===== src/rtl/fp_op_pkg.sv =====
// fp_op_pkg: shared types and defaults for the two-operand stb/ack initiator
// and for the benches of the IEEE-754 single-precision arithmetic cores.
package fp_op_pkg;

  localparam int DEFAULT_DATA_W  = 32;
  localparam int DEFAULT_TIMEOUT = 1000;
  localparam int DEFAULT_CNT_W   = 16;

  typedef enum logic [2:0] {
    ST_IDLE   = 3'd0,
    ST_SEND_A = 3'd1,
    ST_SEND_B = 3'd2,
    ST_WAIT_Z = 3'd3,
    ST_ACK_Z  = 3'd4,
    ST_RESULT = 3'd5
  } fp_op_state_t;

endpackage


===== src/rtl/fp_op_timer.sv =====
// fp_op_timer: per-transaction cycle counter. Clears on request, counts while
// enabled, and flags expiry when the count reaches LIMIT.
module fp_op_timer #(
  parameter int CNT_W = 16,
  parameter int LIMIT = 1000
) (
  input  logic clk,
  input  logic rst,
  input  logic clear,
  input  logic enable,
  output logic expire
);

  logic [CNT_W-1:0] cnt_q;

  // Count cycles spent waiting on the core; restart on every state change.
  always_ff @(posedge clk) begin
    // NOTE: sequential state uses non-blocking assignment so every flop
    // samples pre-edge values regardless of process evaluation order.
    if (rst || clear) begin
      cnt_q <= '0;
    end else if (enable) begin
      cnt_q <= cnt_q + CNT_W'(1);
    end
  end

  assign expire = (cnt_q == CNT_W'(LIMIT));

endmodule


===== src/rtl/fp_op_initiator.sv =====
// fp_op_initiator: takes operand pairs from a valid/ready stream, presents A
// then B to an arithmetic core over stb/ack, collects Z and returns it on a
// valid/ready result stream. All outputs are registered.
// Optional feature macro FP_OP_INITIATOR_TIMEOUT_EN: aborts a transaction
// stuck in SEND_A/SEND_B/WAIT_Z after TIMEOUT_CYCLES and reports it through
// res_err and the sticky timeout flag. Without it both are tied low.
module fp_op_initiator
  import fp_op_pkg::*;
#(
  parameter int DATA_W         = DEFAULT_DATA_W,
  parameter int TIMEOUT_CYCLES = DEFAULT_TIMEOUT,
  parameter int CNT_W          = DEFAULT_CNT_W
) (
  input  logic              clk,
  input  logic              rst,
  input  logic              op_valid,
  output logic              op_ready,
  input  logic [DATA_W-1:0] op_a,
  input  logic [DATA_W-1:0] op_b,
  output logic              res_valid,
  input  logic              res_ready,
  output logic [DATA_W-1:0] res_z,
  output logic              res_err,
  output logic [DATA_W-1:0] core_a,
  output logic              core_a_stb,
  input  logic              core_a_ack,
  output logic [DATA_W-1:0] core_b,
  output logic              core_b_stb,
  input  logic              core_b_ack,
  input  logic [DATA_W-1:0] core_z,
  input  logic              core_z_stb,
  output logic              core_z_ack,
  output logic              busy,
  output logic              timeout
);

  // The counter must be wide enough to reach the abort threshold.
  if (CNT_W < $clog2(TIMEOUT_CYCLES + 1)) begin : g_cnt_w_check
    $error("fp_op_initiator: CNT_W too narrow for TIMEOUT_CYCLES");
  end

  fp_op_state_t      state_q, state_d;
  logic [DATA_W-1:0] core_a_q, core_a_d;
  logic [DATA_W-1:0] core_b_q, core_b_d;
  logic [DATA_W-1:0] res_z_q, res_z_d;
  logic              a_stb_q, a_stb_d;
  logic              b_stb_q, b_stb_d;
  logic              z_ack_q, z_ack_d;
  logic              res_valid_q, res_valid_d;
  logic              op_ready_q, op_ready_d;
  logic              busy_q, busy_d;

`ifdef FP_OP_INITIATOR_TIMEOUT_EN
  logic expired;
  logic counting;
  logic res_err_q, res_err_d;
  logic timeout_q, timeout_d;

  assign counting = (state_q == ST_SEND_A) || (state_q == ST_SEND_B) ||
                    (state_q == ST_WAIT_Z);

  fp_op_timer #(
    .CNT_W (CNT_W),
    .LIMIT (TIMEOUT_CYCLES)
  ) u_timer (
    .clk    (clk),
    .rst    (rst),
    .clear  (state_d != state_q),
    .enable (counting),
    .expire (expired)
  );
`endif

  // Next-state and next-output logic for the handshake sequencer.
  always_comb begin
    // NOTE: every signal driven here gets a default first, so no path can
    // leave one unassigned and infer a latch.
    state_d     = state_q;
    core_a_d    = core_a_q;
    core_b_d    = core_b_q;
    res_z_d     = res_z_q;
    a_stb_d     = a_stb_q;
    b_stb_d     = b_stb_q;
    z_ack_d     = z_ack_q;
    res_valid_d = res_valid_q;
`ifdef FP_OP_INITIATOR_TIMEOUT_EN
    res_err_d   = res_err_q;
    timeout_d   = timeout_q;
`endif

    case (state_q)
      ST_IDLE: begin
        if (op_valid && op_ready_q) begin
          core_a_d = op_a;
          core_b_d = op_b;
          a_stb_d  = 1'b1;
          state_d  = ST_SEND_A;
        end
      end
      ST_SEND_A: begin
        if (a_stb_q && core_a_ack) begin
          a_stb_d = 1'b0;
          b_stb_d = 1'b1;
          state_d = ST_SEND_B;
        end
      end
      ST_SEND_B: begin
        if (b_stb_q && core_b_ack) begin
          b_stb_d = 1'b0;
          state_d = ST_WAIT_Z;
        end
      end
      ST_WAIT_Z: begin
        if (core_z_stb) begin
          res_z_d = core_z;
          z_ack_d = 1'b1;
          state_d = ST_ACK_Z;
        end
      end
      ST_ACK_Z: begin
        z_ack_d     = 1'b0;
        res_valid_d = 1'b1;
`ifdef FP_OP_INITIATOR_TIMEOUT_EN
        res_err_d   = 1'b0;
`endif
        state_d     = ST_RESULT;
      end
      ST_RESULT: begin
        if (res_valid_q && res_ready) begin
          res_valid_d = 1'b0;
`ifdef FP_OP_INITIATOR_TIMEOUT_EN
          res_err_d   = 1'b0;
`endif
          state_d     = ST_IDLE;
        end
      end
      default: state_d = ST_IDLE;
    endcase

`ifdef FP_OP_INITIATOR_TIMEOUT_EN
    // Abort overrides any handshake progress made in the same cycle.
    if (counting && expired) begin
      a_stb_d     = 1'b0;
      b_stb_d     = 1'b0;
      z_ack_d     = 1'b0;
      res_z_d     = '0;
      res_err_d   = 1'b1;
      res_valid_d = 1'b1;
      timeout_d   = 1'b1;
      state_d     = ST_RESULT;
    end
`endif

    op_ready_d = (state_d == ST_IDLE);
    busy_d     = (state_d != ST_IDLE);
  end

  // State and output registers; reset also clears captured operands/result.
  always_ff @(posedge clk) begin
    if (rst) begin
      state_q     <= ST_IDLE;
      core_a_q    <= '0;
      core_b_q    <= '0;
      res_z_q     <= '0;
      a_stb_q     <= 1'b0;
      b_stb_q     <= 1'b0;
      z_ack_q     <= 1'b0;
      res_valid_q <= 1'b0;
      op_ready_q  <= 1'b1;
      busy_q      <= 1'b0;
    end else begin
      state_q     <= state_d;
      core_a_q    <= core_a_d;
      core_b_q    <= core_b_d;
      res_z_q     <= res_z_d;
      a_stb_q     <= a_stb_d;
      b_stb_q     <= b_stb_d;
      z_ack_q     <= z_ack_d;
      res_valid_q <= res_valid_d;
      op_ready_q  <= op_ready_d;
      busy_q      <= busy_d;
    end
  end

`ifdef FP_OP_INITIATOR_TIMEOUT_EN
  // Abort status: res_err qualifies the current result, timeout is sticky.
  always_ff @(posedge clk) begin
    if (rst) begin
      res_err_q <= 1'b0;
      timeout_q <= 1'b0;
    end else begin
      res_err_q <= res_err_d;
      timeout_q <= timeout_d;
    end
  end

  assign res_err = res_err_q;
  assign timeout = timeout_q;
`else
  assign res_err = 1'b0;
  assign timeout = 1'b0;
`endif

  assign op_ready   = op_ready_q;
  assign res_valid  = res_valid_q;
  assign res_z      = res_z_q;
  assign core_a     = core_a_q;
  assign core_a_stb = a_stb_q;
  assign core_b     = core_b_q;
  assign core_b_stb = b_stb_q;
  assign core_z_ack = z_ack_q;
  assign busy       = busy_q;

endmodule


===== config.mk =====
export PLATFORM = asap7
export DESIGN_NAME = fp_op_initiator
export DESIGN_NICKNAME = d
export VERILOG_FILES = /design/src/rtl/fp_op_pkg.sv /design/src/rtl/fp_op_timer.sv /design/src/rtl/fp_op_initiator.sv
export SDC_FILE = /design/constraint.sdc
export NUM_CORES = 1
export LEC_CHECK = 0
export ABC_AREA = 1
export BUFFER_PORTS_ARGS = -buffer_cell BUFx2_ASAP7_75t_R
export CAP_MARGIN = 20
export CORE_MARGIN = 1
export CORE_UTILIZATION = 45
export CORNER = BC
export CTS_CLUSTER_DIAMETER = 50
export DETAILED_ROUTE_END_ITERATION = 10
export MAX_ROUTING_LAYER = M5
export PLACE_DENSITY = 0.87
export SYNTH_ARGS = -nofsm -noshare
export SYNTH_HDL_FRONTEND = slang
export SYNTH_SLANG_ARGS = --single-unit
export TNS_END_PERCENT = 20

===== constraint.sdc =====
# times in ps, capacitances in fF
create_clock -name clk -period 185 [get_ports clk]
set_clock_uncertainty 10 [all_clocks]
set_input_delay 37 -clock clk [delete_from_list [all_inputs] [get_ports clk]]
set_output_delay 37 -clock clk [all_outputs]
set_load 5 [all_outputs]

# Yosys cells after proc, flatten, opt, wreduce, memory -nomap -nowiden
# Index checks and enable logic that the tools add are counted.
# W data, S select, Z words.
dict set report word_totals {
  ff_bits 105
  inputBits 103
  out_inout_bits 104
  elab_cells 53
}
dict set report op_classes {
  n_eq_ne 10
  muxes 16
  n_reduce_logical 17
}
# operator count
set op_table {}
lappend op_table {{$pmux W3 S6} 1}
lappend op_table {{$mux W3} 5}
lappend op_table {{$ne A2 B2 Y1 const B} 5}
lappend op_table {{$pmux W1 S2} 4}
lappend op_table {{$reduce_and A2 Y1} 4}
lappend op_table {{$reduce_bool A2 Y1} 4}
lappend op_table {{$eq A3 B2 Y1 const B} 2}
lappend op_table {{$eq A3 B3 Y1 const B} 2}
lappend op_table {{$logic_not A3 Y1} 2}
lappend op_table {{$mux W1} 6}
lappend op_table {{$reduce_and A3 Y1} 2}
lappend op_table {{$logic_and A1 B1 Y1} 4}
lappend op_table {{$eq A3 B1 Y1 const B} 1}
lappend op_table {{$reduce_bool A3 Y1} 1}

# Logic depth before layout (Yosys ltp)
# Gate-level depths: netlist of the first run.
dict set report depth {
  word_depth 4
  mapped_depth 9
  mapped_depth_nobuf 8
}

# Least setup slack after synthesis of the first run
# OpenSTA, ideal clock, no wires.
dict set report synth_timing {
  kind {flip-flop to flip-flop}
  startpoint {register state_q[1]}
  endpoint {register res_z_q[3] (netlist: res_z[3])}
  setup_time_ps 14.9
  t_arrival_ps 145.4
  required_time_ps 160.1
  path_slack_ps 14.7
  path_stages_with_launch 10
  path_buffers 3
  period_less_slack_ps 170.3
  path_cell_list {DFFHQNx1 BUFx6f INVx5 NAND2x2 NOR2x2 NAND2x2 BUFx12f BUFx12f OAI21x1 AOI21x1}
}
dict set report synth_between {
  elab_chain_cells 2
}
# element line_no
set synth_lines {}
lappend synth_lines {{start: declaration} fp_op_initiator.sv:42} ;# fp_op_state_t state_q, state_d;
lappend synth_lines {{start signal: assignment} fp_op_initiator.sv:172} ;# state_q <= state_d;
lappend synth_lines {{$eq A3 B2 Y1} fp_op_initiator.sv:91} ;# case (state_q)
lappend synth_lines {{$reduce_and A2 Y1 (no source line)} n/a}
lappend synth_lines {{end signal: assignment} fp_op_initiator.sv:175} ;# res_z_q <= res_z_d;
lappend synth_lines {{end: declaration} fp_op_initiator.sv:45} ;# logic [DATA_W-1:0] res_z_q, res_z_d;
# No other way between the ends.
# A chain may end at the register's enable or synchronous reset.

# Worst setup path after layout of the first run
dict set report layout_timing {
  startpoint {register state_q[1]}
  endpoint {register core_a_q[11] (netlist: core_a[11])}
}
dict set report layout_between {
  elab_chain_cells 2
}
# element line_no
set layout_lines {}
lappend layout_lines {{$logic_not A3 Y1} fp_op_initiator.sv:91}
lappend layout_lines {{$reduce_and A2 Y1 (no source line)} n/a}
lappend layout_lines {{end signal: assignment} fp_op_initiator.sv:173} ;# core_a_q <= core_a_d;
lappend layout_lines {{end: declaration} fp_op_initiator.sv:43} ;# logic [DATA_W-1:0] core_a_q, core_a_d;
# No other way between the ends.

==> impl_metrics.csv, run 1 <==
group,metric,value,unit
outcome,outcome,"finished, violations left",
outcome,violations,"negative setup slack",
worst_setup_path,worstPathMaxFanout,47,
die,dieArea,205,um2
logic_synthesis,ys.flop_type,"DFFHQNx1",
grt,overflow,0,
logic_synthesis,yosys_register_bits,105,
grt,grt_util_all_layers,11.2,%
timing,fin_crit_sh,102,%
worst_setup_path,crit_slowest_cell,"DFFHQNx2",
worst_hold_path,min_path_type,"in -> reg",
grt,grt_max_degree,48,
clock_network,cts_buffer_depth,2,
pwr,seqPwrFrac,47.4,%
die,die_x,14.3,um
drt,ant_nets,0,
logic_synthesis,synthCells,560,
die,rows,45,
logic_synthesis,seq_area_frac_synth,44.8,%
timing,setup_ws,-4.50,ps
pwr,p_sw,693,uW
cells_and_area,fin_nets,922,
run,drv_cap,0,
place,dpl_cell_area,84.7,um2
drt,num_vias,5246,
die,die_h,14.3,um
pwr,switching_share,32.8,%
worst_setup_path,critPathRequiredTime,217,ps
pwr,combPwrFrac,31.1,%
cells_and_area,stdcell_area,90.5,um2
timing,period_needed,189,ps
timing,slew_viol_final,0,
worst_setup_path,crit_arrival,221,ps
timing,fmax,5.28,GHz
worst_setup_path,critPathLaunchType,"flip-flop",
place,post-place-ws,-0.462,ps
cells_and_area,drive_above_1_share,46.2,%
drt,drt_iter0_drc,109,
cells_and_area,areaGrowthSynthToFinish,32.4,%
grt,grt_pass1_vias,5050,
grt,grt_pass1_wl,2310,um
drt,drt-total-wl,1480,um
timing,tns,-46.5,ps
logic_synthesis,ys.warnings.count,1,
logic_synthesis,syn_area_per_cell,0.122,um2
logic_synthesis,syn-cell-area,68.4,um2
worst_setup_path,path_class,"reg -> reg",
pwr,internal_power,1.42,mW
clock_network,clock-root-buffer,"BUFx4",
place,hpwl,1110,um
worst_setup_path,cp-end-kind,"flip-flop",
clock_network,cts_buffers,9,
cells_and_area,utilization,60.8,%
clock_network,cts.sinks,105,
place,port_buffers,204,
drt,dr.pass1.iters,4,
timing,whs,1.95,ps
place,gp_congestion,0.600,
clock_network,cts_tree,"done",
die,fp.coreArea,149,um2
pwr,p_clk_share,21.5,%
cells_and_area,num_antenna_cells,0,
pwr,powerDensity,23400,nW/um2
clock_network,clock_latency,50,ps
worst_setup_path,r2r_setup_slack,-4,ps
drt,vias_per_cell,5.75,
clock_network,h-tree-depth,3,
drt,drc,0,
die,initial_utilization,45.9,%
pwr,peakVddDrop,6.57,mV
die,io_pins,207,
pwr,p_leak,54.6,nW
logic_synthesis,async_flop_share,0,%
timing,final_hold_viol_count,0,
timing,relSlewSlack,72.3,%
clock_network,path_clk_slew,22,ps
timing,setup_violations,17,
logic_synthesis,synth_cell_types,24,
timing,max_slew.worst_pin.slew,88.8,ps
timing,rsz0062_at_grt,"no",
worst_setup_path,path_cells,"NAND3x2 > NOR2x2 > BUFx10 > NAND2x1 > OA211x2",
drt,wl_per_cell,1.62,um
worst_setup_path,slowest_delay,57,ps
## power by group through the flow
stage / logic [mW] / clock network, mW / registers [mW]
after floorplan: 0.463 / 0 / 1.04
after global placement: 0.623 / 0 / 1.04
after detailed placement: 0.627 / 0 / 1.04
after CTS: 0.649 / 0.460 / 1.00
after global routing: 0.685 / 0.485 / 1.01
final: 0.658 / 0.455 / 1.00
## placed cells by master, fill, tap and decap left out, drive strengths merged, types with 3 or more instances in the layout
| master | n |
|---|---|
| OA211 | 64 |
| DFFHQN | 105 |
| AND2 | 3 |
| INV | 183 |
| OAI21 | 37 |
| NOR2 | 14 |
| AOI21 | 35 |
| NAND3 | 5 |
| BUF | 294 |
| NAND2 | 75 |
## metrics by stage
stage | power (mW) | std cells
after floorplan | 1.50 | 561
after global placement | 1.66 | 842
after detailed placement | 1.67 | 842
after CTS | 2.11 | 901
after global routing | 2.18 | 913
final | 2.12 | 913
## synthesized netlist by cell type (2+ instances only)
library cell,number,area [um2]
AND2x2,3,0.262
AO21x1,2,0.175
AOI21x1,35,4.08
BUFx12f,3,0.787
BUFx2,15,1.09
BUFx3,9,0.787
BUFx4f,2,0.233
BUFx6f,7,1.02
DFFHQNx1,105,30.6
INVx1,175,7.65
INVx2,2,0.117
NAND2x1,73,6.39
NAND2x2,2,0.292
NAND3x1,4,0.642
NOR2x1,12,1.05
NOR2x2,2,0.292
NOR3x1,2,0.321
OA211x2,64,7.46
OA21x2,2,0.204
OAI21x1,37,4.32
## layer usage
layer / wire length (um) / global-route usage [%] / part of all wire [%] / vias up
M1: - / - / - / 2192
M4: 145 / 3.52 / 9.8 / 145
M6: 0 / - / 0 / 0
M3: 694 / 16.9 / 47 / 321
M5: 131 / 4.72 / 8.9 / 0
M2: 503 / 17.2 / 34 / 2588
M7: 0 / - / 0 / -
## area by class of cell
cell class	instances	area (um2)
inverters	178	7.90
well taps	90	2.62
multi-input cells	239	25.8
flip-flops and latches	105	30.6
repair buffers	284	21.9
fillers	722	58.5
clock buffers	10	1.15
tie cells	2	0.0875
clock inverters	5	0.365
## cells by family (layout without fill, tap and decap cells)
family	Yosys count	in the layout	share of synthesized area (%)
other cells	1	2	0.0640
buf+inv	215	477	17.4
simple gates	99	99	14.0
compound gates	140	140	23.8
flops	105	105	44.8
## worst paths after layout
path / start / endpoint / depth (start not counted)
max: state_q[1] / core_a[11] / 5
min: core_z[5] / res_z[5] / 4
max reg2reg: state_q[1] / core_a[11] / 5
min reg2reg: res_z[21] / res_z[21] / 1
## flip-flops by register name (all words and copies together), names as in the netlist, 3 cells and up
name / flops
core_b: 32
res_z: 32
core_a: 32
state_q: 3
## worst max-delay path, delay by kind of cell, from the launching register on
kind	cells	cell delay (ps)
DFF	1	57
buffers and inverters	1	21
and+or+nand+nor	3	47
AOI/OAI and AO/OA	1	21
## what timing repair did
action,4_1_cts,5_1_grt
setup buffers,0,1
resized for setup,0,4
endpoints found under the hold margin,36,11
hold buffers,44,11
endpoints found under the setup margin,0,45
(Power assumes the default switching activity.)
==> inputs of run 2 (changes only) <==
--- a/config.mk
+++ b/config.mk
@@ -9,12 +9,12 @@
 export BUFFER_PORTS_ARGS = -buffer_cell BUFx2_ASAP7_75t_R
 export CAP_MARGIN = 20
 export CORE_MARGIN = 1
-export CORE_UTILIZATION = 45
+export CORE_UTILIZATION = 30
 export CORNER = BC
 export CTS_CLUSTER_DIAMETER = 50
 export DETAILED_ROUTE_END_ITERATION = 10
 export MAX_ROUTING_LAYER = M5
-export PLACE_DENSITY = 0.87
+export PLACE_DENSITY = 0.66
 export SYNTH_ARGS = -nofsm -noshare
 export SYNTH_HDL_FRONTEND = slang
 export SYNTH_SLANG_ARGS = --single-unit
==> run 2 against run 1 <==
Net effect: maximum frequency increased by 6.1%; register-to-register slack improved by 11 ps; sequential power about the same; critical path depth increased by 2; non-clock buffer count increased by 22; cell area increased by 3.0%; the run now ends clean; wire length decreased by 0.81%; core utilization decreased by 19 points; power increased by 4.2%; count of clock-buffer cells in the layout increased by 2; hold slack improved by 0.82 ps; sequential share of layout area decreased by 0.99 points.
==> impl_metrics.csv, run 2 (same netlist as run 1, synthesis figures left out) <==
group,metric,value,unit
outcome,outcome,"complete, no violations",
clock_network,cts_tree,"done",
pwr,p_sw,699,uW
pwr,seqPwrFrac,45.5,%
drt,vias_per_cell,5.44,
drt,drt-total-wl,1460,um
cells_and_area,drive_above_1_share,47.3,%
worst_setup_path,worstPathMaxFanout,15,
worst_hold_path,min_path_type,"in -> reg",
clock_network,path_clk_slew,23,ps
timing,final_hold_viol_count,0,
place,hpwl,1120,um
place,port_buffers,204,
timing,relSlewSlack,82.5,%
clock_network,cts.sinks,105,
cells_and_area,final_cell_mix,"272 x BUFx2, 174 x INVx1, 104 x DFFHQNx1, 73 x NAND2x1, 64 x OA211x2",
place,gp_congestion,0.566,
run,drv_cap,0,
cells_and_area,fin_nets,944,
die,dieArea,292,um2
drt,drt_iter0_drc,84,
grt,overflow,0,
grt,grt_pass1_vias,5230,
clock_network,cts_buffer_depth,2,
cells_and_area,areaGrowthSynthToFinish,36.3,%
pwr,combPwrFrac,30.2,%
worst_setup_path,cp_top_family,"flip-flops",
pwr,switching_share,31.7,%
pwr,totalPowerFinal,2.21,mW
timing,fin_crit_sh,96.5,%
pwr,p_clk_share,24.3,%
clock_network,h-tree-depth,3,
cells_and_area,utilization,41.7,%
die,io_pins,207,
timing,period_needed,179,ps
worst_hold_path,whs_path_depth,4,
cells_and_area,final_common_cell,"BUFx2",
pwr,peakVddDrop,4.87,mV
worst_setup_path,reg2reg_depth,7,
pwr,powerDensity,23700,nW/um2
worst_setup_path,critPathRequiredTime,216,ps
clock_network,clock_latency,50,ps
die,die_x,17.1,um
grt,grt_max_degree,41,
drt,ant_nets,0,
grt,grt_util_all_layers,8.05,%
worst_setup_path,path_class,"reg -> reg",
drt,num_vias,5195,
worst_setup_path,critPathLaunchType,"flip-flop",
cells_and_area,fin_cells,955,
die,die_h,17.1,um
drt,wl_per_cell,1.53,um
cells_and_area,num_antenna_cells,0,
pwr,internal_power,1.51,mW
pwr,p_leak,56.6,nW
timing,slew_viol_final,0,
grt,grt_pass1_wl,2330,um
worst_setup_path,crit_slowest_cell,"DFFHQNx2",
worst_setup_path,slowest_delay,56,ps
die,initial_utilization,30.6,%
drt,drc,0,
worst_setup_path,cp-end-kind,"flip-flop",
die,rows,55,
clock_network,clock-root-buffer,"BUFx4",
worst_setup_path,crit_buf_inv,2,
worst_setup_path,crit_arrival,210,ps
worst_setup_path,path_cells,"INVx5 > NAND2x2 > NOR2x2 > NAND2x2 > BUFx6f > OAI21x1 > AOI21x1",
die,fp.coreArea,224,um2
place,placed_cells,869,
drt,dr.pass1.iters,4,
worst_setup_path,crit_top_cell,"NAND2x2",
timing,max_slew.worst_pin.slew,56.0,ps
timing,fmax,5.60,GHz
clock_network,cts_buffers,9,
worst_setup_path,crit_cells,7,
timing,setup_violations,0,
run 2: path summary, 6_finish.rpt:
kind	end	slack [ps]	start
setup / recovery	res_z[22]	6	state_q[1]
hold / removal	res_z[9]	3	core_z[9]
setup reg to reg	res_z[22]	6	state_q[1]
hold reg to reg	res_z[9]	26	res_z[9]
run 2: what timing repair did:
item,4_1_cts,5_1_grt
endpoints found under the setup margin,0,73
setup buffers,0,4
hold buffers,67,0
endpoints found under the hold margin,36,0
resized for setup,0,2
run 2: power groups by stage:
stage          clock network [mW]  registers, mW  logic, mW
6_report                    0.535           1.00      0.666
5_1_grt                     0.567           1.01      0.697
4_1_cts                     0.547           1.00      0.668
3_5_place_dp                    0           1.04      0.636
3_3_place_gp                    0           1.04      0.635
2_1_floorplan                   0           1.04      0.463
run 2: area by class of cell:
type | instances | area (um2)
Clock buffer | 12 | 1.66
Clock inverter | 3 | 0.248
Fill cell | 1149 | 131
Inverter | 178 | 7.89
Multi-Input combinational cell | 239 | 25.8
Sequential cell | 105 | 30.6
Tap cell | 110 | 3.21
Tie cell | 2 | 0.0875
Timing Repair Buffer | 306 | 23.7
run 2: through the flow:
stage	instance area (um2)	hold WS [ps]	TNS, ps	setup slack [ps]
after detailed placement	85.9	26.1	-5.08	-0.978
after CTS	92.7	0.0391	0	0.542
after global placement	85.9	25.8	0	0.254
final	93.2	2.77	0	6.39
after floorplan	68.4	21.7	0	14.7
after global routing	93.2	0.0665	-0.419	-0.373
run 2: worst reg2reg max path: stages, from the launching register on:
cell and delay [ps]:
DFFHQNx2 56, INVx5 11, NAND2x2 12, NOR2x2 11, NAND2x2 19, BUFx6f 25, OAI21x1 16, AOI21x1 10
run 2: layer usage:
| layer | global-route usage, % | wire length (um) | vias to the layer above |
|---|---|---|---|
| M1 | - | - | 2236 |
| M4 | 2.80 | 135 | 141 |
| M3 | 11.7 | 646 | 275 |
| M5 | 3.07 | 128 | 0 |
| M6 | - | 0 | 0 |
| M2 | 13.0 | 553 | 2543 |
| M7 | - | 0 | - |
==> inputs of run 3 (changes only) <==
--- a/config.mk
+++ b/config.mk
@@ -7,12 +7,12 @@
 export LEC_CHECK = 0
 export ABC_AREA = 1
 export BUFFER_PORTS_ARGS = -buffer_cell BUFx2_ASAP7_75t_R
-export CAP_MARGIN = 20
 export CORE_MARGIN = 1
 export CORE_UTILIZATION = 30
 export CORNER = BC
 export CTS_CLUSTER_DIAMETER = 50
 export DETAILED_ROUTE_END_ITERATION = 10
+export GPL_TIMING_DRIVEN = 0
 export MAX_ROUTING_LAYER = M5
 export PLACE_DENSITY = 0.66
 export SYNTH_ARGS = -nofsm -noshare
==> run 3 against run 2 <==
Net effect: hold slack improved by 0.79 ps; clock power increased by 9.5%; cell count increased by 1.2%; critical path depth increased by 2; die area unchanged; count of clock-buffer cells in the layout unchanged; wire length increased by 8.3%; register-to-register slack got worse by 3 ps; power increased by 2.6%; combinational power increased by 1%; cell area increased by 1.4%; core utilization increased by 0.59 points; critical path type unchanged; critical endpoint is now res_z[3].
==> impl_metrics.csv, run 3 (same netlist as run 1, synthesis figures left out) <==
group,metric,value,unit
timing,period_needed,181,ps
worst_setup_path,r2r_setup_slack,4,ps
cells_and_area,areaGrowthSynthToFinish,38.3,%
worst_setup_path,cp_top_family,"buffers and inverters",
cells_and_area,fin_nets,954,
worst_setup_path,worstPathMaxFanout,10,
pwr,seqPwrFrac,44.3,%
grt,grt_pass1_wl,2460,um
place,port_buffers,204,
worst_setup_path,path_cells,"BUFx6f > INVx5 > NAND2x2 > NOR2x2 > NAND2x2 > BUFx12f > BUFx12f > OAI21x1 > AOI21x1",
pwr,powerDensity,23900,nW/um2
pwr,p_sw,739,uW
worst_setup_path,crit_buf_inv,4,
clock_network,h-tree-depth,3,
drt,wl_per_cell,1.64,um
drt,num_vias,5308,
grt,grt_pass1_vias,5160,
timing,fin_crit_sh,97.9,%
pwr,internal_power,1.52,mW
grt,grt_util_all_layers,8.76,%
worst_setup_path,r2r_start,"state_q[1]",
drt,drc,0,
pwr,combPwrFrac,29.8,%
timing,setup_violations,0,
cells_and_area,num_antenna_cells,0,
die,die_h,17.1,um
drt,dr_wl_m3,684,um
die,rows,55,
pwr,p_clk_share,25.9,%
place,gp_congestion,0.555,
worst_setup_path,path_class,"reg -> reg",
drt,drt_iter0_drc,71,
worst_setup_path,cp-end-kind,"flip-flop",
worst_hold_path,min_from,"op_b[0]",
grt,overflow,0,
drt,top_layer,"M5",
clock_network,cts.sinks,105,
worst_setup_path,critPathRequiredTime,216,ps
worst_setup_path,crit_slowest_cell,"DFFHQNx1",
place,placed_cells,875,
timing,final_hold_viol_count,0,
cells_and_area,final_cell_mix,"286 x BUFx2, 174 x INVx1, 105 x DFFHQNx1, 73 x NAND2x1, 64 x OA211x2",
clock_network,clock-root-buffer,"BUFx4",
worst_setup_path,slowest_delay,42,ps
pwr,p_leak,58.2,nW
cells_and_area,fin_cells,966,
clock_network,cts_buffer_depth,2,
worst_setup_path,reg2reg_depth,9,
worst_hold_path,min_to,"core_b[0]",
place,hpwl,1200,um
clock_network,cts_tree,"done",
clock_network,cts_buffers,9,
drt,vias_per_cell,5.49,
cells_and_area,drive_above_1_share,47.9,%
clock_network,clock_latency,51,ps
drt,ant_nets,0,
drt,wl_m2,637,um
die,fp.coreArea,224,um2
worst_setup_path,crit_arrival,213,ps
cells_and_area,final_common_cell,"BUFx2",
worst_hold_path,min_path_type,"in -> reg",
run,drv_cap,0,
worst_setup_path,reg2reg_to,"res_z[3]",
worst_hold_path,whs_path_depth,4,
timing,relSlewSlack,85.0,%
die,io_pins,207,
die,die_x,17.1,um
die,initial_utilization,30.6,%
drt,dr.pass1.iters,4,
drt,drt-total-wl,1580,um
timing,max_slew.worst_pin.slew,48.2,ps
cells_and_area,fill_cells,1196,
timing,slew_viol_final,0,
clock_network,path_clk_slew,29,ps
grt,grt_max_degree,19,
timing,rsz0062_at_grt,"yes",
drt,routed-wl-m4,129,um
timing,fmax,5.52,GHz
timing,whs,3.55,ps
pwr,peakVddDrop,6.20,mV
pwr,switching_share,32.7,%
outcome,outcome,"complete, no violations",
cells_and_area,utilization,42.2,%
die,dieArea,292,um2
worst_setup_path,critPathLaunchType,"flip-flop",
[run 3: cell type report]
class | instances | area (um2) | share of cell area, %
plain buffers | 37 | 4.10 | 4.34
clock buffers | 12 | 1.71 | 1.80
clock inverters | 4 | 0.671 | 0.710
inverters | 178 | 7.89 | 8.35
multi-input cells | 239 | 25.8 | 27.3
flip-flops and latches | 105 | 30.6 | 32.4
well taps | 110 | 3.21 | 3.39
tie cells | 2 | 0.0875 | 0.0926
repair buffers | 279 | 20.5 | 21.6
[run 3: worst max path at each step]
stage          startpoint        end  cells after the start  slack [ps]
6_report       state_q[1]   res_z[3]                      9           4
2_1_floorplan  state_q[1]   res_z[3]                      9          15
4_1_cts        state_q[1]   res_z[7]                      9           1
3_3_place_gp          rst  res_z[27]                      6          -2
3_5_place_dp          rst  res_z[30]                      6          -3
5_1_grt        state_q[0]  core_b[6]                      7          -2
[run 3: stage by stage]
| stage | setup slack [ps] | total power, mW | area (um2) | setup TNS [ps] |
|---|---|---|---|---|
| floorplan | 14.7 | 1.50 | 68.4 | 0 |
| global placement | -1.62 | 1.68 | 86.5 | -10.0 |
| detailed placement | -2.72 | 1.68 | 86.5 | -13.8 |
| CTS | 1.25 | 2.28 | 93.7 | 0 |
| global route | -1.95 | 2.33 | 94.5 | -16.0 |
| finish | 3.86 | 2.26 | 94.5 | 0 |
[run 3: timing repair]
action,CTS,global route
endpoints found under the setup margin,0,56
setup buffers,0,8
hold buffers,67,0
resized for setup,0,3
hold endpoints to repair,36,0
[run 3: power by group through the flow]
stage / combinational (mW) / sequential (mW) / clock, mW
floorplan: 0.463 / 1.04 / 0
global placement: 0.646 / 1.04 / 0
detailed placement: 0.646 / 1.04 / 0
CTS: 0.678 / 1.00 / 0.598
global route: 0.707 / 1.01 / 0.620
finish: 0.674 / 1.00 / 0.586
[run 3: worst register-to-register path, delay by kind of cell, from the launching register on]
family | cells | stage delay [ps]
buf+inv | 4 | 59
flops | 1 | 42
simple gates | 3 | 37
compound gates | 2 | 24
[run 3: layer usage]
layer	global-route usage [%]	vias to the layer above
M1	-	2257
M6	-	0
M7	-	-
M5	3.28	0
M2	14.7	2614
M4	2.69	140
M3	12.5	297
